This design was run with modified .lib files in place of the original ASAP7 PDK's. Gate delays, capacitances and power were changed (see the excerpt below), so these are not the results of the original ASAP7. The PDK's .lef, .gds and wire RC files are unchanged.

$ cat config.mk
export PLATFORM = asap7
export DESIGN_NAME = rom_responder
export DESIGN_NICKNAME = d
export VERILOG_FILES = /design/src/rtl/rom_responder.sv
export SDC_FILE = /design/constraint.sdc
export NUM_CORES = 1
export LEC_CHECK = 0
export ABC_AREA = 1
export BUFFER_PORTS_ARGS = -buffer_cell BUFx4_ASAP7_75t_R
export CORE_MARGIN = 1.2
export CORE_UTILIZATION = 55
export CORNER = TC
export DETAILED_ROUTE_END_ITERATION = 8
export GPL_ROUTABILITY_DRIVEN = 0
export PLACE_DENSITY = 0.9
export REMOVE_ABC_BUFFERS = 1
export SLEW_MARGIN = 10
export SYNTH_ARGS = -nofsm -noshare
export SYNTH_HDL_FRONTEND = slang
export SYNTH_SLANG_ARGS = --single-unit
export TC_NLDM_LIB_FILES = /design/modified/asap7sc7p5t_AO_RVT_TT_nldm_211120.lib /design/modified/asap7sc7p5t_INVBUF_RVT_TT_nldm_220122.lib /design/modified/asap7sc7p5t_OA_RVT_TT_nldm_211120.lib /design/modified/asap7sc7p5t_SIMPLE_RVT_TT_nldm_211120.lib /design/modified/asap7sc7p5t_SEQ_RVT_TT_nldm_220123.lib
$ cat constraint.sdc
# times in ps, capacitances in fF
create_clock -name clk -period 800 [get_ports clk]
set_input_delay 40 -clock clk [delete_from_list [all_inputs] [get_ports clk]]
set_output_delay 40 -clock clk [all_outputs]
set_load 5 [all_outputs]
$ cat src/rtl/rom_responder.sv
// Far-end responder of the remote ROM link: pops a byte-serial read address from the
// command FIFO, performs one word read on the local memory port, and streams the word back.
module rom_responder #(
   parameter int BYTES   = 8,   // at least 2
   parameter int TIMEOUT = 255  // 0 disables the read timeout
) (
   input  logic                 clk,
   input  logic                 rst,
   input  logic                 empty,
   output logic                 rd_en,
   input  logic [7:0]           dout,
   input  logic                 full,
   output logic                 wr_en,
   output logic [7:0]           din,
   output logic                 mem_req,
   output logic [8*BYTES-1:0]   mem_addr,
   input  logic                 mem_ack,
   input  logic [8*BYTES-1:0]   mem_rdata,
   output logic                 busy,
   output logic [7:0]           err_cnt
);
   localparam int W  = 8*BYTES;
   localparam int CW = (BYTES > 1) ? $clog2(BYTES) : 1;
   localparam int TW = (TIMEOUT > 0) ? $clog2(TIMEOUT+1) : 1;
   localparam logic [CW-1:0] CNT_LAST = CW'(BYTES-1);
   localparam logic [TW-1:0] TMR_LAST = TW'((TIMEOUT > 0) ? TIMEOUT-1 : 0);

   typedef enum logic [1:0] {CMD_RD, CMD_CAP, MEM, RSP} state_t;

   state_t        r_state;
   state_t        w_next;
   logic [W-1:0]  r_addr;
   logic [W-1:0]  r_data;
   logic [CW-1:0] r_cnt;
   logic [TW-1:0] r_timer;
   logic [7:0]    r_err_cnt;
   logic          w_cnt_last;
   logic          w_timeout;

   assign w_cnt_last = (r_cnt == CNT_LAST);
   assign w_timeout  = (TIMEOUT != 0) && (r_timer == TMR_LAST) && !mem_ack;

   always_ff @(posedge clk or posedge rst) begin
      if (rst) r_state <= CMD_RD;
      else     r_state <= w_next;
   end

   // rd_en is gated by rst so the pop strobe is quiet while reset is held, even with data waiting
   always_comb begin
      w_next  = r_state;
      rd_en   = 1'b0;
      wr_en   = 1'b0;
      mem_req = 1'b0;
      case (r_state)
         CMD_RD: begin
            rd_en = !empty && !rst;
            if (!empty) w_next = CMD_CAP;
         end
         CMD_CAP: w_next = w_cnt_last ? MEM : CMD_RD;
         MEM: begin
            mem_req = 1'b1;
            if (mem_ack || w_timeout) w_next = RSP;
         end
         RSP: begin
            wr_en = !full;
            if (!full && w_cnt_last) w_next = CMD_RD;
         end
         default: w_next = CMD_RD;
      endcase
   end

   always_ff @(posedge clk or posedge rst) begin
      if (rst) begin
         r_addr    <= '0;
         r_data    <= '0;
         r_cnt     <= '0;
         r_timer   <= '0;
         r_err_cnt <= '0;
      end else begin
         case (r_state)
            CMD_CAP: begin
               r_addr <= {dout, r_addr[W-1:8]};
               r_cnt  <= w_cnt_last ? '0 : r_cnt + CW'(1);
            end
            MEM: begin
               if (mem_ack) begin
                  r_data  <= mem_rdata;
                  r_timer <= '0;
               end else if (w_timeout) begin
                  r_data  <= '1;
                  r_timer <= '0;
                  if (r_err_cnt != 8'hFF) r_err_cnt <= r_err_cnt + 8'd1;
               end else begin
                  r_timer <= r_timer + TW'(1);
               end
            end
            RSP: begin
               if (!full) begin
                  r_data <= {8'h00, r_data[W-1:8]};
                  r_cnt  <= w_cnt_last ? '0 : r_cnt + CW'(1);
               end
            end
            default: ;
         endcase
      end
   end

   assign din      = r_data[7:0];
   assign mem_addr = r_addr;
   assign busy     = (r_state != CMD_RD) || (r_cnt != '0);
   assign err_cnt  = r_err_cnt;
endmodule
$ cat asap7_excerpts/config.mk
# Excerpt of asap7/config.mk
# The design's config.mk overrides what is set with ?=.
export DONT_USE_CELLS          = *x1p*_ASAP7* *xp*_ASAP7*
export DONT_USE_CELLS          += SDF* ICG*
export PLACE_DENSITY ?= 0.60
export MIN_ROUTING_LAYER       ?= M2
export MIN_CLK_ROUTING_LAYER   ?= M4
export MAX_ROUTING_LAYER       ?= M7
$ cat asap7_excerpts/tech.lef
# Excerpt of asap7/lef/asap7_tech_1x_201209.lef
LAYER M1
  TYPE ROUTING ;
  DIRECTION VERTICAL ;
  PITCH 0.036 ;
  WIDTH 0.018 ;
END M1
LAYER M2
  TYPE ROUTING ;
  DIRECTION HORIZONTAL ;
  WIDTH 0.018 ;
  PITCH 0.045 0.036 ;
END M2
LAYER M3
  TYPE ROUTING ;
  DIRECTION VERTICAL ;
  PITCH 0.036 ;
  WIDTH 0.018 ;
END M3
LAYER M4
  TYPE ROUTING ;
  DIRECTION HORIZONTAL ;
  PITCH 0.048 ;
  WIDTH 0.024 ;
END M4
LAYER M5
  TYPE ROUTING ;
  DIRECTION VERTICAL ;
  PITCH 0.048 ;
  WIDTH 0.024 ;
END M5
LAYER M6
  TYPE ROUTING ;
  DIRECTION HORIZONTAL ;
  PITCH 0.064 ;
  WIDTH 0.032 ;
END M6
LAYER M7
  TYPE ROUTING ;
  DIRECTION VERTICAL ;
  PITCH 0.064 ;
  WIDTH 0.032 ;
  TYPE ROUTING ;
  DIRECTION VERTICAL ;
END M7
# Excerpt of asap7/lef/asap7sc7p5t_28_R_1x_220121a.lef
SITE asap7sc7p5t
  CLASS CORE ;
  SIZE 0.054 BY 0.270 ;
END asap7sc7p5t
$ cat asap7_excerpts/setRC.tcl
# Excerpt of asap7/setRC.tcl
# kohm/um and fF/um, for estimates until the routed wires are extracted.
set_layer_rc -layer M2 -resistance 4.62311E-02 -capacitance 1.84542E-01
set_layer_rc -layer M3 -resistance 3.63251E-02 -capacitance 1.53955E-01
set_layer_rc -layer M4 -resistance 2.03083E-02 -capacitance 1.89434E-01
set_layer_rc -layer M5 -resistance 1.93005E-02 -capacitance 1.71593E-01
set_layer_rc -layer M6 -resistance 1.18619E-02 -capacitance 1.76146E-01
set_layer_rc -layer M7 -resistance 1.25311E-02 -capacitance 1.47030E-01
set_wire_rc -signal -resistance 3.23151E-02 -capacitance 1.73323E-01
set_wire_rc -clock -resistance 5.13971E-02 -capacitance 1.44549E-01
$ cat asap7_excerpts/modified/cells.lib
/* Modified .lib (not the original ASAP7 values) */
/* An excerpt, not the whole library; the values are the modified ones that the flow read. Cells:
   for some kinds of gate, the type with the most instances after synthesis (run 1). It also covers
   part of the worst setup path after synthesis (run 1). Delay tables are given for some arcs of
   that path, cut to the rows and columns near its slews and loads. Further tables are examples,
   with their first few index points only. All files have the units and conditions of the first.
   Other cells, attributes and tables are omitted. */
/* /design/modified/asap7sc7p5t_AO_RVT_TT_nldm_211120.lib (modified) */
library (asap7sc7p5t_AO_RVT_TT_nldm_211120) {
  delay_model : table_lookup;
  capacitive_load_unit (1,ff);
  leakage_power_unit : "1pW";
  time_unit : "1ps";
  voltage_unit : "1V";
  nom_voltage : 0.7;
  lu_table_template (delay_template_7x7_x1) {
    variable_1 : input_net_transition;
    variable_2 : total_output_net_capacitance;
  }
  cell (AO21x1_ASAP7_75t_R) {
    area : 0.08748;
    leakage_power () {
      value : 55.8132;
    }
    pin (Y) {
      direction : output;
      function : "(A1 * A2) + (B)";
      timing () {
        related_pin : "A1";
        timing_sense : positive_unate;
        timing_type : combinational;
        cell_rise (delay_template_7x7_x1) {
          index_1 ("5, 10, 20");
          index_2 ("0.72, 1.44");
          values ( \
            "19.0162, 22.7486", \
            "20.2798, 24.0104", \
            "22.6008, 26.3353" \
          );
        }
      }
    }
    pin (A1) {
      direction : input;
      capacitance : 0.489302;
      rise_capacitance : 0.489302;
      fall_capacitance : 0.481782;
    }
    pin (A2) {
      direction : input;
      capacitance : 0.501618;
      rise_capacitance : 0.501618;
      fall_capacitance : 0.501257;
    }
    pin (B) {
      direction : input;
      capacitance : 0.502249;
      rise_capacitance : 0.496769;
      fall_capacitance : 0.502249;
    }
  }
}
/* /design/modified/asap7sc7p5t_INVBUF_RVT_TT_nldm_220122.lib (modified) */
library (asap7sc7p5t_INVBUF_RVT_TT_nldm_211120) {
  lu_table_template (delay_template_7x7_x1) {
    variable_1 : input_net_transition;
    variable_2 : total_output_net_capacitance;
  }
  cell (BUFx2_ASAP7_75t_R) {
    area : 0.0729;
    leakage_power () {
      value : 61.3917;
    }
    pin (Y) {
      direction : output;
      function : "A";
      timing () {
        related_pin : "A";
        timing_sense : positive_unate;
        timing_type : combinational;
        cell_rise (delay_template_7x7_x1) {
          index_1 ("10, 20");
          index_2 ("2.88, 5.76, 11.52");
          values ( \
            "17.3342, 22.1371, 31.113", \
            "19.9017, 24.5974, 33.5711" \
          );
        }
      }
    }
    pin (A) {
      direction : input;
      capacitance : 0.534279;
      rise_capacitance : 0.534279;
      fall_capacitance : 0.53423;
    }
  }
  cell (INVx1_ASAP7_75t_R) {
    area : 0.04374;
    leakage_power () {
      value : 23.533;
    }
    pin (Y) {
      direction : output;
      function : "!A";
      timing () {
        related_pin : "A";
        timing_sense : negative_unate;
        timing_type : combinational;
        cell_rise (delay_template_7x7_x1) {
          index_1 ("5, 10, 20");
          index_2 ("23.04, 46.08");
          values ( \
            "85.5767, 167.257", \
            "87.0966, 168.773", \
            "90.4554, 172.036" \
          );
        }
      }
    }
    pin (A) {
      direction : input;
      capacitance : 0.570334;
      rise_capacitance : 0.570334;
      fall_capacitance : 0.570075;
    }
  }
}
/* /design/modified/asap7sc7p5t_OA_RVT_TT_nldm_211120.lib (modified) */
library (asap7sc7p5t_OA_RVT_TT_nldm_211120) {
  lu_table_template (delay_template_7x7_x1) {
    variable_1 : input_net_transition;
    variable_2 : total_output_net_capacitance;
  }
  power_lut_template (power_template_7x7_x1) {
    variable_1 : input_transition_time;
    variable_2 : total_output_net_capacitance;
  }
  cell (OAI21x1_ASAP7_75t_R) {
    area : 0.11664;
    leakage_power () {
      value : 123.275;
    }
    pin (Y) {
      direction : output;
      function : "(!A1 * !A2) + (!B)";
      timing () {
        related_pin : "A1";
        timing_sense : negative_unate;
        timing_type : combinational;
        cell_rise (delay_template_7x7_x1) {
          index_1 ("5, 10");
          index_2 ("0.72, 1.44");
          values ( \
            "9.91834, 12.6541", \
            "11.3747, 14.1379" \
          );
        }
      }
      internal_power () {
        related_pin : "B";
        when : "(!A1 * A2)";
        rise_power (power_template_7x7_x1) {
          index_1 ("5, 10, 20");
          index_2 ("0.72, 1.44, 2.88");
          values ( \
            "0.455621, 0.460515, 0.468378", \
            "0.44235, 0.451213, 0.454434", \
            "0.436583, 0.439173, 0.44939" \
          );
        }
      }
    }
    pin (A1) {
      direction : input;
      capacitance : 0.934416;
      rise_capacitance : 0.934416;
      fall_capacitance : 0.921522;
    }
    pin (A2) {
      direction : input;
      capacitance : 0.800097;
      rise_capacitance : 0.800097;
      fall_capacitance : 0.800034;
    }
    pin (B) {
      direction : input;
      capacitance : 1.05058;
      rise_capacitance : 1.04878;
      fall_capacitance : 1.05058;
    }
  }
}
/* /design/modified/asap7sc7p5t_SIMPLE_RVT_TT_nldm_211120.lib (modified) */
library (asap7sc7p5t_SIMPLE_RVT_TT_nldm_211120) {
  lu_table_template (delay_template_7x7_x1) {
    variable_1 : input_net_transition;
    variable_2 : total_output_net_capacitance;
  }
  power_lut_template (power_template_7x7_x1) {
    variable_1 : input_transition_time;
    variable_2 : total_output_net_capacitance;
  }
  cell (AND3x1_ASAP7_75t_R) {
    area : 0.08748;
    leakage_power () {
      value : 67.5092;
    }
    pin (Y) {
      direction : output;
      function : "(A * B * C)";
      timing () {
        related_pin : "C";
        timing_sense : positive_unate;
        timing_type : combinational;
        cell_rise (delay_template_7x7_x1) {
          index_1 ("160, 320");
          index_2 ("0.72, 1.44");
          values ( \
            "29.3618, 32.402", \
            "35.6055, 38.9464" \
          );
        }
      }
    }
    pin (A) {
      direction : input;
      capacitance : 0.406931;
      rise_capacitance : 0.40648;
      fall_capacitance : 0.406931;
    }
    pin (B) {
      direction : input;
      capacitance : 0.38158;
      rise_capacitance : 0.38158;
      fall_capacitance : 0.37336;
    }
    pin (C) {
      direction : input;
      capacitance : 0.38108;
      rise_capacitance : 0.38108;
      fall_capacitance : 0.372101;
    }
  }
  cell (NAND2x2_ASAP7_75t_R) {
    area : 0.1458;
    leakage_power () {
      value : 116.781;
    }
    pin (Y) {
      direction : output;
      function : "(!A) + (!B)";
      timing () {
        related_pin : "A";
        timing_sense : negative_unate;
        timing_type : combinational;
        cell_rise (delay_template_7x7_x1) {
          index_1 ("5, 10");
          index_2 ("1.44, 2.88");
          values ( \
            "7.31868, 9.47431", \
            "8.52107, 10.6473" \
          );
        }
      }
      internal_power () {
        related_pin : "B";
        rise_power (power_template_7x7_x1) {
          index_1 ("5, 10");
          index_2 ("1.44, 2.88, 5.76");
          values ( \
            "0.483802, 0.502364, 0.521873", \
            "0.464549, 0.481757, 0.496414" \
          );
        }
      }
    }
    pin (A) {
      direction : input;
      capacitance : 1.92205;
      rise_capacitance : 1.92205;
      fall_capacitance : 1.84754;
    }
    pin (B) {
      direction : input;
      capacitance : 2.03952;
      rise_capacitance : 2.03814;
      fall_capacitance : 2.03952;
    }
  }
  cell (NOR2x1_ASAP7_75t_R) {
    area : 0.08748;
    leakage_power () {
      value : 58.2646;
    }
    pin (Y) {
      direction : output;
      function : "(!A * !B)";
      timing () {
        related_pin : "A";
        timing_sense : negative_unate;
        timing_type : combinational;
        cell_rise (delay_template_7x7_x1) {
          index_1 ("5, 10, 20");
          index_2 ("0.72, 1.44");
          values ( \
            "11.6802, 15.211", \
            "13.5724, 17.1312", \
            "16.5768, 20.5368" \
          );
        }
      }
    }
    pin (A) {
      direction : input;
      capacitance : 0.680925;
      rise_capacitance : 0.655345;
      fall_capacitance : 0.680925;
    }
    pin (B) {
      direction : input;
      capacitance : 0.691682;
      rise_capacitance : 0.691682;
      fall_capacitance : 0.690003;
    }
  }
  cell (OR5x1_ASAP7_75t_R) {
    area : 0.11664;
    leakage_power () {
      value : 38.4111;
    }
    pin (Y) {
      direction : output;
      function : "(A) + (B) + (C) + (D) + (E)";
      timing () {
        related_pin : "A";
        timing_sense : positive_unate;
        timing_type : combinational;
        cell_rise (delay_template_7x7_x1) {
          index_1 ("5, 10, 20");
          index_2 ("0.72, 1.44, 2.88");
          values ( \
            "13.3985, 16.0202, 20.8351", \
            "14.801, 17.402, 22.2028", \
            "17.4818, 20.0634, 24.8466" \
          );
        }
      }
    }
    pin (A) {
      direction : input;
      capacitance : 0.382329;
      rise_capacitance : 0.382329;
      fall_capacitance : 0.38132;
    }
    pin (B) {
      direction : input;
      capacitance : 0.347554;
      rise_capacitance : 0.339035;
      fall_capacitance : 0.347554;
    }
    pin (C) {
      direction : input;
      capacitance : 0.346324;
      rise_capacitance : 0.337562;
      fall_capacitance : 0.346324;
    }
    pin (D) {
      direction : input;
      capacitance : 0.346791;
      rise_capacitance : 0.33821;
      fall_capacitance : 0.346791;
    }
    pin (E) {
      direction : input;
      capacitance : 0.374399;
      rise_capacitance : 0.365197;
      fall_capacitance : 0.374399;
    }
  }
  cell (TIEHIx1_ASAP7_75t_R) {
    area : 0.04374;
    leakage_power () {
      value : 0.745308;
    }
    pin (H) {
      direction : output;
      function : "1";
    }
  }
  cell (XOR2x2_ASAP7_75t_R) {
    area : 0.16038;
    leakage_power () {
      value : 212.973;
    }
    pin (Y) {
      direction : output;
      function : "(A * !B) + (!A * B)";
      timing () {
        related_pin : "A";
        timing_sense : positive_unate;
        timing_type : combinational;
        when : "!B";
        cell_rise (delay_template_7x7_x1) {
          index_1 ("5, 10, 20");
          index_2 ("1.44, 2.88, 5.76");
          values ( \
            "15.9022, 18.5991, 23.2212", \
            "16.7349, 19.43, 24.052", \
            "18.279, 20.9615, 25.5675" \
          );
        }
      }
    }
    pin (A) {
      direction : input;
      capacitance : 0.73667;
      rise_capacitance : 0.671318;
      fall_capacitance : 0.73667;
    }
    pin (B) {
      direction : input;
      capacitance : 0.777625;
      rise_capacitance : 0.777625;
      fall_capacitance : 0.77147;
    }
  }
}
/* /design/modified/asap7sc7p5t_SEQ_RVT_TT_nldm_220123.lib (modified) */
library (asap7sc7p5t_SEQ_RVT_TT_nldm_220123) {
  lu_table_template (delay_template_7x7) {
    variable_1 : input_net_transition;
    variable_2 : total_output_net_capacitance;
  }
  power_lut_template (passive_power_template_7x1) {
    variable_1 : input_transition_time;
  }
  cell (DFFASRHQNx1_ASAP7_75t_R) {
    area : 0.37908;
    leakage_power () {
      value : 256.814;
    }
    pin (QN) {
      direction : output;
      function : "IQN";
      timing () {
        related_pin : "CLK";
        timing_sense : non_unate;
        timing_type : rising_edge;
        cell_rise (delay_template_7x7) {
          index_1 ("5, 10, 20");
          index_2 ("0.72, 1.44");
          values ( \
            "41.0288, 45.1781", \
            "42.4086, 46.5565", \
            "45.0929, 49.2546" \
          );
        }
      }
    }
    pin (CLK) {
      direction : input;
      capacitance : 0.374948;
      rise_capacitance : 0.374948;
      fall_capacitance : 0.373488;
      internal_power () {
        when : "(!D * !RESETN * !SETN * !QN)";
        rise_power (passive_power_template_7x1) {
          index_1 ("5, 10, 20");
          values ( \
            "0.472615, 0.467471, 0.458834" \
          );
        }
      }
    }
    pin (D) {
      direction : input;
      capacitance : 0.45496;
      rise_capacitance : 0.45496;
      fall_capacitance : 0.452592;
    }
    pin (RESETN) {
      direction : input;
      capacitance : 0.59923;
      rise_capacitance : 0.59923;
      fall_capacitance : 0.597232;
    }
    pin (SETN) {
      direction : input;
      capacitance : 0.874355;
      rise_capacitance : 0.872564;
      fall_capacitance : 0.874355;
    }
    ff (IQN,IQNN) {
      clear : "!SETN";
      clocked_on : "CLK";
      next_state : "!D";
      preset : "!RESETN";
    }
  }
}
(results with the modified .lib)
### After elaboration in Yosys (flattened, before gate mapping)

Cells that the tools add are included.

* bits in registers: 149
* bits of input ports: 77
* output and inout port bits: 84
* word-level logic and storage cells: 56

* add/sub/neg operators: 3
* equality and inequality tests: 11
* muxes and demuxes: 17
* bitwise logic cells: 1
* reductions and logical operators: 18

Operators by type and width (number)
* 64-bit two-way mux: 3
* 64-bit one-hot mux with 2 select lines: 1
* 8-bit by 1-bit adder with 8-bit output (second input constant): 2
* 8-bit two-way mux: 2
* 8-bit == test (second input constant): 1
* 2-bit two-way mux: 4
* 2-bit inequality test (second input constant): 4
* 8-bit inequality test (second input constant): 1
* 2-bit one-hot mux with 4 select lines: 1
* 3-bit two-way mux: 2
* 3-bit one-hot mux with 2 select lines: 1
* 3-bit AND reduction: 2
* 2-bit nonzero test: 3
* 2-bit == test (second input constant): 2
* 1-bit zero test: 4
* 4-bit AND reduction: 1
* 3-bit by 1-bit adder with 3-bit output (second input constant): 1
* 3-bit == test (second input constant): 1
* 1-bit logical AND: 3
* 1-bit two-way mux: 3
* 3-bit inequality test (second input constant): 1
* 3-bit nonzero test: 1
* 2-bit by 1-bit == test with 1-bit output (second input constant): 1
* 2-bit zero test: 1
* other kinds (3): 4

### Depth between registers and ports, before layout

Gate-level depths: netlist (run 1).

* depth in word-level cells: 5
* mapped depth: 10
* depth with buffers taken out: 9

### Worst setup path after synthesis (run 1)

OpenSTA, ideal clock, no wires.

* path kind: input -> output
* start point: input port rst
* end point: output port rd_en
* arrival time: 432.4 ps
* data required time: 760.0 ps
* setup slack: 327.6 ps
* stages: 3
* buffers on the path: 1
* cell sequence: INVx1 -> AND3x1 -> BUFx2

* cells in the longest elaborated chain, start to end: 3

RTL lines
* start, declared: line 8 `input logic rst,`
* 1-bit zero test (no line)
* 1-bit logical AND: line 56 `rd_en = !empty && !rst;`
* 1-bit two-way mux: line 54 `case (r_state)`
* end, declared: line 10 `output logic rd_en,`

No other way between the ends.

### Worst setup path after layout (run 1)

* start point: register r_state[1]
* end point: register r_data[10]

* cells in the longest elaborated chain, start to end: 3
* elaborated cells on any way between the ends: 7
* classes of those cells: 4 x eq/ne; 1 x mux; 2 x reduce/logical

RTL lines
* start, declared: line 30 `state_t r_state;`
* start signal, assigned: line 45 `else r_state <= w_next;`
* 2-bit == test: line 80 `case (r_state)`
* 3-bit inequality test (no line), or another cell as far along
* 3-bit AND reduction (no line)
* end signal, assigned: line 87 `r_data <= mem_rdata;`
* end signal, assigned: line 99 `r_data <= {8'h00, r_data[W-1:8]};`
* end, declared: line 33 `logic [W-1:0] r_data;`

Parallel ways exist; a longest one is shown, timed or not.
A chain may end at the register's enable or synchronous reset.

### Use of the excerpt's cells after synthesis (run 1)

Instances and area
* INVx1: number 152, area 6.648 sq um
* DFFASRHQNx1: number 149, area 56.483 sq um
* NAND2x2: number 125, area 18.225 sq um
* OAI21x1: number 113, area 13.180 sq um
* AND3x1: number 80, area 6.998 sq um
* AO21x1: number 66, area 5.774 sq um
* BUFx2: number 60, area 4.374 sq um
* XOR2x2: number 15, area 2.406 sq um
* NOR2x1: number 10, area 0.875 sq um
* OR5x1: number 1, area 0.117 sq um
* TIEHIx1: number 1, area 0.044 sq um
* types not in the excerpt (16): number 156, area 20.529 sq um
* all cells: number 928, area 135.652 sq um

### Worst setup path after synthesis (run 1), arc by arc

OpenSTA, ideal clock, no wires.

* path kind: input -> output
* input arrival: 40.0 ps

Arcs
* INVx1: pins A to Y, edge in and out fall to rise, slew at the input 0.0 ps, load 89.67 fF, arc delay 320.3 ps
* AND3x1: pins C to Y, edge in and out rise to rise, slew at the input 703.2 ps, load 0.53 fF, arc delay 49.5 ps
* BUFx2: pins A to Y, edge in and out rise to rise, slew at the input 17.2 ps, load 5.00 fF, arc delay 22.7 ps

* arrival time: 432.4 ps
* data required time: 760.0 ps
* setup slack: 327.6 ps

(results with the modified .lib)
==> summary.txt, run 1 <==
Outcome
  • Status: finished clean

Route
  • DRT iter0 DRCs: 244
  • Remaining antenna violation count: 0
  • Pre-Repair DR Iteration Count: 4
  • DRC: 0
  • Detail-routed net length per standard cell: 1.880 µm
  • Via Count: 8582
  • Vias/cell: 6.541
  • Wire length on M2: 862 µm
  • Drt total wl: 2.467 mm
  • M4 wire len: 194 µm
  • WL M3: 1.309 mm

Die
  • IO Pins: 161
  • Die Ht: 18.10 µm
  • Full die area: 327.8 µm²
  • Initial Util: 0.5629
  • Rows: 57
  • Core Region: 241.0 µm²
  • Die Wd: 18.10 µm

Place
  • Placed Cells: 1281
  • Post-DP HPWL: 1.683 mm
  • Pre-CTS setup slack: 339.6 ps
  • I/O Buffers: 160

Setup path
  • Depth of the most critical reg-to-reg path: 9
  • Count of buffer and inverter cells on the critical path: 4
  • Critical Path Stages: 9
  • CP required: 847 ps
  • Kind of end point of the critical path: flip-flop
  • Worst setup SP type: flip-flop
  • Crit. Startpoint: r_state[1]
  • Worst path most repeated cell: NAND2x2
  • Crit Path Category: flip-flop to flip-flop
  • Setup crit end: r_data[10]
  • Crit-path slowest cell: NAND2x2
  • Reg2reg end: r_data[10]
  • Largest fanout on the critical path: 69
  • Cell chain of the critical path: BUFx3 > INVx2 > AND2x2 > NAND2x2 > BUFx6f > NAND2x2 > BUFx10 > NAND2x2 > NAND2x2
  • Slowest stage delay, CP: 145 ps
  • Worst R2R Setup Slack: 304 ps
  • Critical path arrival: 543 ps
  • Reg2reg start: r_state[1]
  • CP delay by family, top: simple AND/OR/NAND/NOR gates

STA
  • Period Utilization, post-route: 0.6204
  • Max-slew violation count: 0
  • Worst-Margin Slew: 311.0 ps
  • # setup viols final: 0
  • Fmax: 2015 MHz
  • TNS Setup: 0 ps
  • RSZ-0062 raised after global routing: no
  • Fin crit period: 496.3 ps
  • Hold Vio Cnt, Final: 0
  • Setup ws final: 303.7 ps
  • Max Clock Skew: 4.417 ps
  • Slew margin rel.: 0.02809

GRT
  • Largest net degree at the start of global routing: 94
  • GRT Util Overall: 0.09342
  • Gr ovfl total: 0
  • Number of global-route vias before repair: 8265
  • First-pass GRT wire length: 4.028 mm

Clock network
  • Clock Path Buffers: 2
  • Root buffer cell: BUFx4
  • Clock latency at the later pin of the worst-skew pair: 65 ps
  • Post_cts resized: 0
  • H-tree Lvls: 4
  • Clock sinks: 149
  • Clock transition at path regs: 12 ps
  • Post-CTS Setup Bufs: 0
  • CTS tree: built
  • Cts hold-fix bufs: 0
  • TritonCTS Buffers: 17

Worst hold path
  • Worst Hold Class: primary input to asynchronous set/reset pin

Logic synthesis
  • Synthesized area: 135.7 µm²
  • Synth Instances: 928
  • Mapped Avg Cell Area: 0.1462 µm²
  • Synth unique cells: 27
  • Top-area cell type share of the netlist area: 0.4164
  • Flop and latch count out of synthesis: 149
  • Most used DFF post-synth: DFFASRHQNx1
  • Synth top cells by count: INVx1 (152), DFFASRHQNx1 (149), NAND2x2 (125)
  • Synth async-reset ratio: 1.000
  • Yosys warning count: 1
  • Cell taking the most area after synthesis: DFFASRHQNx1
  • Register area share after synthesis: 0.4164
  • Most numerous cell in the Yosys netlist: INVx1
  • Top cells by area, synth: DFFASRHQNx1 (42%), NAND2x2 (13%), OAI21x1 (9.7%)

Pwr
  • Sw Ratio: 0.3044
  • Total Power: 1.523 mW
  • P_leak: 77.50 nW
  • Power Dens Cells: 9452 nW/µm²
  • Clock share of power: 0.154
  • Combinational Power Share: 0.428
  • Worst vdd rail ir drop: 0.002738 V
  • Seq pwr share: 0.418
  • Cell-internal power: 1.059 mW
  • Switch Pwr: 0.4634 mW

Final layout
  • Nets: 1263
  • Post-Layout Cell Count: 1312
  • # diodes: 0
  • Core Util, Final: 0.6684
  • Layout overhead on the synthesized area: 18.75%
  • Share of cells above drive strength 1: 0.3072

Job
  • Max Cap Viol: 0
## how the worst min path moves through the flow
stage | startpoint | endpoint | slack [ps] | cells past startpoint
after CTS | dout[7] | mem_addr[63] | 9 | 3
final | rst | mem_addr[62] | 8 | 2
after floorplan | r_timer[6] | r_timer[6] | 47 | 1
after detailed placement | r_timer[4] | r_timer[4] | 49 | 1
after global placement | r_timer[6] | r_timer[6] | 48 | 1
after global routing | dout[2] | mem_addr[58] | 9 | 3
## worst reg2reg max path: cells and delay by family, from the launching register on
kind / cells / stage delay, ps
buffers and inverters: 4 / 157
DFF: 1 / 44
and+or+nand+nor: 5 / 281
## power by group through the flow
| stage | registers [mW] | clock network (mW) | logic (mW) |
|---|---|---|---|
| after detailed placement | 0.644 | 0 | 0.647 |
| after global placement | 0.641 | 0 | 0.641 |
| final | 0.637 | 0.234 | 0.651 |
| after CTS | 0.638 | 0.236 | 0.652 |
| after floorplan | 0.642 | 0 | 0.532 |
| after global routing | 0.642 | 0.243 | 0.676 |
## logic make-up (layout without fill, tap and decap cells)
logic type                Yosys count  in the layout  share of synthesized area
AOI/OAI and AO/OA                 191            191                     0.1498
xor gates and xnor gates           15             15                    0.01773
buffers and inverters             234            356                     0.1034
DFF                               149            149                     0.4164
other                               1            149                  0.0003224
and+or+nand+nor                   338            338                     0.3123
## routing by layer
metal | part of all wire | GRT usage | up-vias
M1 | - | - | 3282
M2 | 0.35 | 0.2079 | 4722
M3 | 0.53 | 0.1972 | 457
M4 | 0.079 | 0.02582 | 121
M5 | 0.041 | 0.02524 | 0
M6 | 0 | 0 | 0
M7 | 0 | 0 | -
## placed cells by master (no fill, tap or decap)
cell	count
AND3x1	80
BUFx16f	3
INVx3	9
XOR2x2	15
BUFx10	17
BUFx4	161
OA21x2	8
BUFx8	1
OAI21x1	113
AND4x1	2
DFFASRHQNx1	149
TIEHIx1	149
NAND2x1	32
OAI22x1	3
OR5x1	1
NOR2x1	10
BUFx6f	2
OR2x2	1
INVx6	1
BUFx3	5
NAND3x1	74
NOR2x2	1
AND2x2	11
NAND2x2	125
INVx5	3
AO21x1	66
AOI21x1	1
INVx2	5
INVx1	149
OR3x1	1
## final cells by class
cell class | count | area (µm²)
Clock buffer | 21 | 4.505
Clock inverter | 10 | 0.8456
Fill cell | 1134 | 79.93
Inverter | 157 | 7.042
Multi-Input combinational cell | 544 | 65.10
Sequential cell | 149 | 56.48
Tap cell | 114 | 3.324
Tie cell | 149 | 6.517
Timing Repair Buffer | 168 | 17.26
## state kept, by name, summed over array words and instances (netlist names)
register,count
mem_addr,64
r_state,2
r_timer,8
err_cnt,8
r_cnt,3
r_data,64
## stage by stage
stage	cell area, µm²	hold slack (ps)
global placement	155.7	48.23
floorplan	135.1	46.68
global route	161.1	8.902
detailed placement	155.7	49.33
finish	161.1	8.270
CTS	161.1	8.505
Note: power is estimated with default switching activity, not from simulation.
==> run 2: changes to the inputs <==
ABC_AREA = 0   (was 1)
PLACE_DENSITY = 0.91   (was 0.9)
clock period = 500 ps   (was 800 ps; I/O delays follow)
(results with the modified .lib)
==> run 2 against run 1 <==
  * Sequential cell count unchanged
  * Critical path depth down 4
  * Critical path type is now flip-flop to primary output
  * Hold slack worse by 7.1 ps
  * Non-clock buffer count up 4
  * Largest cell class is now sequential cells
  * Combinational power up 55%
==> summary.txt, run 2 <==
Setup path
  • Critical path arrival: 308 ps (-236 ps)
  • Largest fanout on the critical path: 67 (-2.9%)
  • CP required: 475 ps (-372 ps)
  • CP delay by family, top: buffers and inverters
  • Cell chain of the critical path: INVx1 > BUFx3 > NAND2x1 > INVx1 > BUFx4
  • Worst path most repeated cell: INVx1
  • Slowest stage delay, CP: 70 ps (-75 ps)
  • Kind of end point of the critical path: primary output
  • Crit Path Category: flip-flop to primary output
  • Crit-path slowest cell: DFFASRHQNx1
  • Worst setup SP type: flip-flop
  • Count of buffer and inverter cells on the critical path: 4 (unchanged)

Route
  • Drt total wl: 2.444 mm (-0.93%)
  • Remaining antenna violation count: 0 (unchanged)
  • DRC: 0 (unchanged)
  • Vias/cell: 7.254 (+11%)
  • Detail-routed net length per standard cell: 2.033 µm (+8.1%)
  • Pre-Repair DR Iteration Count: 4 (unchanged)
  • Via Count: 8719 (+1.6%)
  • DRT iter0 DRCs: 462 (+89%)

STA
  • Max-slew violation count: 0 (unchanged)
  • RSZ-0062 raised after global routing: no
  • Period Utilization, post-route: 0.6650
  • # setup viols final: 0 (unchanged)
  • TNS Setup: 0 ps (unchanged)
  • Slew margin rel.: 0.2542 (+0.2261)
  • Max Clock Skew: 5.320 ps (+0.9034 ps)
  • Worst-Margin Slew: 238.7 ps (-72.34 ps)
  • Fin crit period: 332.5 ps
  • Fmax: 3007 MHz
  • Hold Vio Cnt, Final: 0 (unchanged)

Logic synthesis
  • Largest family of logic cells by synthesized area: compound AO/OA/AOI/OAI gates
  • Post-synthesis compound-gate area fraction: 0.2047 (+0.05484)
  • Adder-Cell Fraction of Synth Area: 0 (unchanged)
  • Simple-gate share of the synthesized area: 0.1830 (-0.1294)
  • Synth unique cells: 30 (+11%)
  • Mapped Avg Cell Area: 0.1403 µm² (-4.0%)
  • Yosys warning count: 1 (unchanged)
  • Top cells by area, synth: DFFASRHQNx1 (49%), OA21x2 (12%), OR3x1 (10%)
  • Cell taking the most area after synthesis: DFFASRHQNx1
  • Most numerous cell in the Yosys netlist: DFFASRHQNx1
  • Synth Instances: 824 (-11%)
  • Synth async-reset ratio: 1.000 (unchanged)
  • Most used DFF post-synth: DFFASRHQNx1
  • Register area share after synthesis: 0.4885 (+0.07214)
  • Flop and latch count out of synthesis: 149 (unchanged)
  • Synth top cells by count: DFFASRHQNx1 (149), INVx1 (142), OR3x1 (135)
  • Xor and xnor fraction of the mapped netlist area: 0.01387 (-0.003863)
  • Top-area cell type share of the netlist area: 0.4885 (+0.07214)
  • Synthesized area: 115.6 µm² (-15%)

Clock network
  • Clock Path Buffers: 2 (unchanged)
  • Root buffer cell: BUFx4
  • CTS tree: built
  • Clock latency at the later pin of the worst-skew pair: 65 ps (about the same)
  • H-tree Lvls: 4 (unchanged)
  • Clock transition at path regs: 14 ps (+2 ps)
  • Post_cts resized: 0 (unchanged)
  • TritonCTS Buffers: 17 (unchanged)
  • Clock sinks: 149 (unchanged)

Die
  • Die Ht: 16.90 µm (-6.7%)
  • IO Pins: 161 (unchanged)
  • Initial Util: 0.5604 (-0.002474)
  • Full die area: 285.5 µm² (-13%)
  • Core Region: 206.3 µm² (-14%)
  • Die Wd: 16.90 µm (-6.7%)
  • Rows: 53 (-7.0%)

Pwr
  • Clock share of power: 0.149 (-0.005)
  • Worst vdd rail ir drop: 0.005460 V (+99%)
  • P_leak: 70.46 nW (-9.1%)
  • Seq pwr share: 0.431 (+0.013)
  • Power Dens Cells: 17010 nW/µm² (+80%)
  • Sw Ratio: 0.2800 (-0.02433)
  • Switch Pwr: 0.6766 mW (+46%)
  • Cell-internal power: 1.739 mW (+64%)
  • Combinational Power Share: 0.420 (-0.008)

GRT
  • GRT Util Overall: 0.1040 (+0.01062)
  • Gr ovfl total: 0 (unchanged)
  • First-pass GRT wire length: 3.909 mm (-3.0%)
  • Largest net degree at the start of global routing: 83 (-12%)
  • Number of global-route vias before repair: 7961 (-3.7%)

Final layout
  • Share of cells above drive strength 1: 0.3294 (+0.02220)
  • Core Util, Final: 0.6884 (+0.02000)
  • Layout overhead on the synthesized area: 22.84%
  • # diodes: 0 (unchanged)
  • Fillcell total: 967 (-15%)
  • Most frequent cells in the layout: BUFx4 (161), DFFASRHQNx1 (149), TIEHIx1 (149)
  • Most common library cell in the layout ignoring fill and taps: BUFx4
  • Nets: 1160 (-8.2%)

Outcome
  • Status: finished clean

Job
  • Max Cap Viol: 0 (unchanged)

Place
  • Post-DP HPWL: 1.583 mm (-5.9%)
  • I/O Buffers: 160 (unchanged)

Worst hold path
  • Worst Hold Class: primary input to flip-flop
-- run 2: changes by cell type after synthesis, sizes merged, moves of 15 or more --
cell,previous run,this run
OR3,1,135
NAND2,157,59
OA21,8,132
AO221,0,56
AO21,66,6
OAI21,113,3
NAND3,74,0
AND3,80,5
INV,157,142
-- run 2: final cells by class --
| class | count | area [µm²] | share of cell area |
|---|---|---|---|
| inverters | 142 | 6.240 | 0.04394 |
| repair buffers | 172 | 17.34 | 0.1221 |
| clock inverters | 14 | 2.231 | 0.01571 |
| tie cells | 149 | 6.517 | 0.04589 |
| well taps | 106 | 3.091 | 0.02176 |
| clock buffers | 18 | 3.689 | 0.02597 |
| multi-input cells | 452 | 46.44 | 0.3270 |
| flip-flops and latches | 149 | 56.48 | 0.3977 |
-- run 2: path summary, 6_finish.rpt --
kind	startpoint	endpoint	slack, ps	cells past startpoint
min in group asynchronous	rst	r_data[8]	19	3
max	r_state[1]	mem_req	167	5
min reg2reg	err_cnt[7]	err_cnt[7]	43	1
max in group asynchronous	rst	mem_addr[11]	320	4
max reg2reg	r_state[1]	r_data[14]	188	5
min	dout[6]	mem_addr[62]	1	3
-- run 2: cell families after synthesis --
logic type | count (synthesis)
buf+inv | 222
compound gates | 205
flops | 149
other cells | 1
simple gates | 237
xor+xnor | 10
-- run 2: per-stage QoR --
stage               cell area (µm²)  hold WS [ps]  instances  setup slack (ps)  power [mW]
detailed placement            135.9         43.71       1167             210.0       2.061
global route                  142.0        0.1675       1202             158.9       2.473
CTS                           142.0        0.9755       1201             169.1       2.415
floorplan                     115.6         38.92        892            -222.6       1.849
finish                        142.0         1.168       1202             167.5       2.416
global placement              135.9         43.80       1167             215.4       2.047
-- run 2: repair_timing --
item	4_1_cts	5_1_grt
endpoints found under the setup margin	0	0
hold buffers	2	1
setup buffers	0	0
hold endpoints to repair	2	3
-- run 2: tightest hold or removal path, delay by kind of cell --
family,cells,cell delay [ps]
simple gates,1,21
buf+inv,1,17
compound gates,1,15
-- run 2: per-layer routing --
layer	vias to the layer above	global-route usage	wire, µm
M1	3133	-	-
M2	4716	0.2469	794
M3	782	0.1894	1143
M4	86	0.05254	420
M5	2	0.02698	85
M6	0	0	0
M7	-	0	0
-- run 2: power groups by stage --
stage	Clock, mW	Sequential [mW]	Combinational, mW
2_1_floorplan	0	1.06	0.790
3_3_place_gp	0	1.05	0.996
3_5_place_dp	0	1.05	1.01
4_1_cts	0.361	1.04	1.01
5_1_grt	0.373	1.05	1.05
6_report	0.361	1.04	1.01
==> run 3: changes to the inputs <==
ABC_AREA = 1   (was 0)
CORE_UTILIZATION = 53   (was 55)
PLACE_DENSITY = 0.9   (was 0.91)
clock period = 280 ps   (was 500 ps; I/O delays follow)
(results with the modified .lib)
==> run 3 against run 2 <==
  * The run now ends with hold timing unresolved
  * Critical path depth is 1 higher
  * Critical endpoint is now r_data[41]
  * Clock skew is 1.1 ps lower
  * Clock-buffer cell count is 3 higher
  * Design area is 19% higher
  * First-iteration DRC count is 46% lower
  * Clock power is 92% higher
  * Core utilization is 1.1 points lower
  * Die area is 19% higher
  * Critical path type is now flip-flop to flip-flop
==> summary.txt, run 3 (synthesized netlist as in run 1, its figures left out) <==
Worst hold path
  • Worst Hold Class: primary input to asynchronous set/reset pin

Setup path
  • Critical path arrival: 320 ps (+12 ps)
  • Crit-path slowest cell: DFFASRHQNx1
  • Kind of end point of the critical path: flip-flop
  • Count of buffer and inverter cells on the critical path: 3 (-1)
  • Crit Path Category: flip-flop to flip-flop
  • CP required: 336 ps (-139 ps)
  • Worst setup SP type: flip-flop
  • CP delay by family, top: simple AND/OR/NAND/NOR gates
  • Largest fanout on the critical path: 64 (-4.5%)
  • Cell chain of the critical path: INVx2 > AND3x1 > INVx3 > BUFx6f > NAND3x1 > NAND2x2
  • Slowest stage delay, CP: 61 ps (-9 ps)

Die
  • IO Pins: 161 (unchanged)
  • Core Region: 249.5 µm² (+21%)
  • Full die area: 338.5 µm² (+19%)
  • Rows: 58 (+9.4%)
  • Die Wd: 18.40 µm (+8.9%)
  • Die Ht: 18.40 µm (+8.9%)
  • Initial Util: 0.5438 (-0.01661)

Clock network
  • H-tree Lvls: 4 (unchanged)
  • Clock transition at path regs: 11 ps (-3 ps)
  • Clock latency at the later pin of the worst-skew pair: 64 ps (-2 ps)
  • Clock Path Buffers: 2 (unchanged)
  • Root buffer cell: BUFx4
  • Clock sinks: 149 (unchanged)
  • TritonCTS Buffers: 17 (unchanged)
  • CTS tree: built

Final layout
  • Post-Layout Cell Count: 1407 (+17%)
  • Layout overhead on the synthesized area: 24.62%
  • Multi-input logic area: 65.10 µm² (+40%)
  • Register area: 56.48 µm² (unchanged)
  • Most frequent cells in the layout: BUFx4 (161), INVx1 (149), DFFASRHQNx1 (149), TIEHIx1 (149), NAND2x2 (125)
  • Core Util, Final: 0.6777 (-0.01069)
  • Nets: 1355 (+17%)
  • Most common library cell in the layout ignoring fill and taps: BUFx4
  • # diodes: 0 (unchanged)
  • Share of cells above drive strength 1: 0.3571 (+0.02771)
  • Fillcell total: 1101 (+14%)

GRT
  • Number of global-route vias before repair: 8937 (+12%)
  • GRT Util Overall: 0.09943 (-0.004606)
  • Largest net degree at the start of global routing: 150 (+81%)
  • First-pass GRT wire length: 4.452 mm (+14%)
  • Gr ovfl total: 0 (unchanged)

Pwr
  • Sw Ratio: 0.3082 (+0.02812)
  • P_leak: 81.23 nW (+15%)
  • Combinational Power Share: 0.429 (+0.009)
  • Power Dens Cells: 26090 nW/µm² (+53%)
  • Seq pwr share: 0.414 (-0.017)
  • Switch Pwr: 1.359 mW (+100%)
  • Cell-internal power: 3.052 mW (+75%)
  • Clock share of power: 0.157 (+0.008)
  • Total Power: 4.411 mW (+83%)
  • Worst vdd rail ir drop: 0.01119 V (+110%)

Route
  • WL M3: 1.484 mm (+30%)
  • DRC: 0 (unchanged)
  • Drt total wl: 2.703 mm (+11%)
  • Detail-routed net length per standard cell: 1.921 µm (-5.5%)
  • Vias/cell: 6.575 (-9.4%)
  • DRT iter0 DRCs: 248 (-46%)
  • Remaining antenna violation count: 0 (unchanged)
  • M4 wire len: 207 µm (-51%)
  • Wire length on M2: 890 µm (+12%)
  • Pre-Repair DR Iteration Count: 4 (unchanged)
  • Via Count: 9251 (+6.1%)

Outcome
  • Failing checks: hold timing
  • Status: finished with violations

STA
  • Max Clock Skew: 4.224 ps (-1.096 ps)
  • Fmax: 3795 MHz
  • TNS Setup: 0 ps (unchanged)
  • Hold Slack: -3.102 ps (-4.270 ps)
  • Slew margin rel.: 0.2486 (-0.005604)
  • RSZ-0062 raised after global routing: no
  • # setup viols final: 0 (unchanged)
  • Period Utilization, post-route: 0.9410
  • Max-slew violation count: 0 (unchanged)
  • Fin crit period: 263.5 ps
  • Worst-Margin Slew: 240.5 ps (+1.793 ps)
  • Hold Vio Cnt, Final: 5 (+5)

Place
  • I/O Buffers: 160 (unchanged)
  • Post-DP HPWL: 1.701 mm (+7.4%)
  • Placed Cells: 1288 (+10%)

Job
  • Max Cap Viol: 0 (unchanged)
-- run 3: power groups by stage --
stage                     sequential (mW)  combinational [mW]  clock [mW]
after floorplan                      1.84                1.52           0
after global placement               1.83                1.83           0
after detailed placement             1.84                1.85           0
after CTS                            1.82                1.89       0.697
after global routing                 1.84                1.97       0.719
final                                1.82                1.89       0.693
-- run 3: final timing paths --
kind                            cells past startpoint  slack [ps]     startpoint         end
worst min register to register                      1          50     r_timer[6]  r_timer[6]
min in group clk                                    6           2  mem_rdata[54]  r_data[54]
worst max-delay path                                6          17     r_state[0]  r_data[41]
worst max register to register                      6          17     r_state[0]  r_data[41]
max in group asynchronous                           4         197            rst  r_timer[7]
worst min-delay path                                4          -3            rst  r_data[38]
-- run 3: what timing repair did --
action	in CTS	in global routing
setup buffers	0	0
resized for setup	0	0
hold buffers	87	0
hold endpoints to repair	201	0
-- run 3: final cells by class --
type	count	area share
Clock inverter	11	0.008624
Multi-Input combinational cell	544	0.3851
Clock buffer	21	0.02665
Tap cell	116	0.02001
Tie cell	149	0.03855
Sequential cell	149	0.3341
Inverter	157	0.04166
Timing Repair Buffer	260	0.1453
-- run 3: per-layer routing --
metal | vias up | part of all wire | global-route usage
M1 | 3467 | - | -
M3 | 547 | 0.55 | 0.2183
M5 | 0 | 0.045 | 0.03198
M4 | 120 | 0.077 | 0.02248
M6 | 0 | 0 | 0
M7 | - | 0 | 0
M2 | 5117 | 0.33 | 0.2102
-- run 3: stage by stage --
step | cell area (µm²) | setup slack [ps]
6_report | 169.1 | 16.53
5_1_grt | 169.1 | 7.796
4_1_cts | 169.1 | 12.63
3_5_place_dp | 156.8 | 51.84
3_3_place_gp | 156.8 | 55.23
2_1_floorplan | 135.1 | -450.1
-- run 3: worst reg2reg max path: cells and delay by family (launching register included) --
family	cells	stage delay, ps
and+or+nand+nor	3	147
DFF	1	61
buffers and inverters	3	49
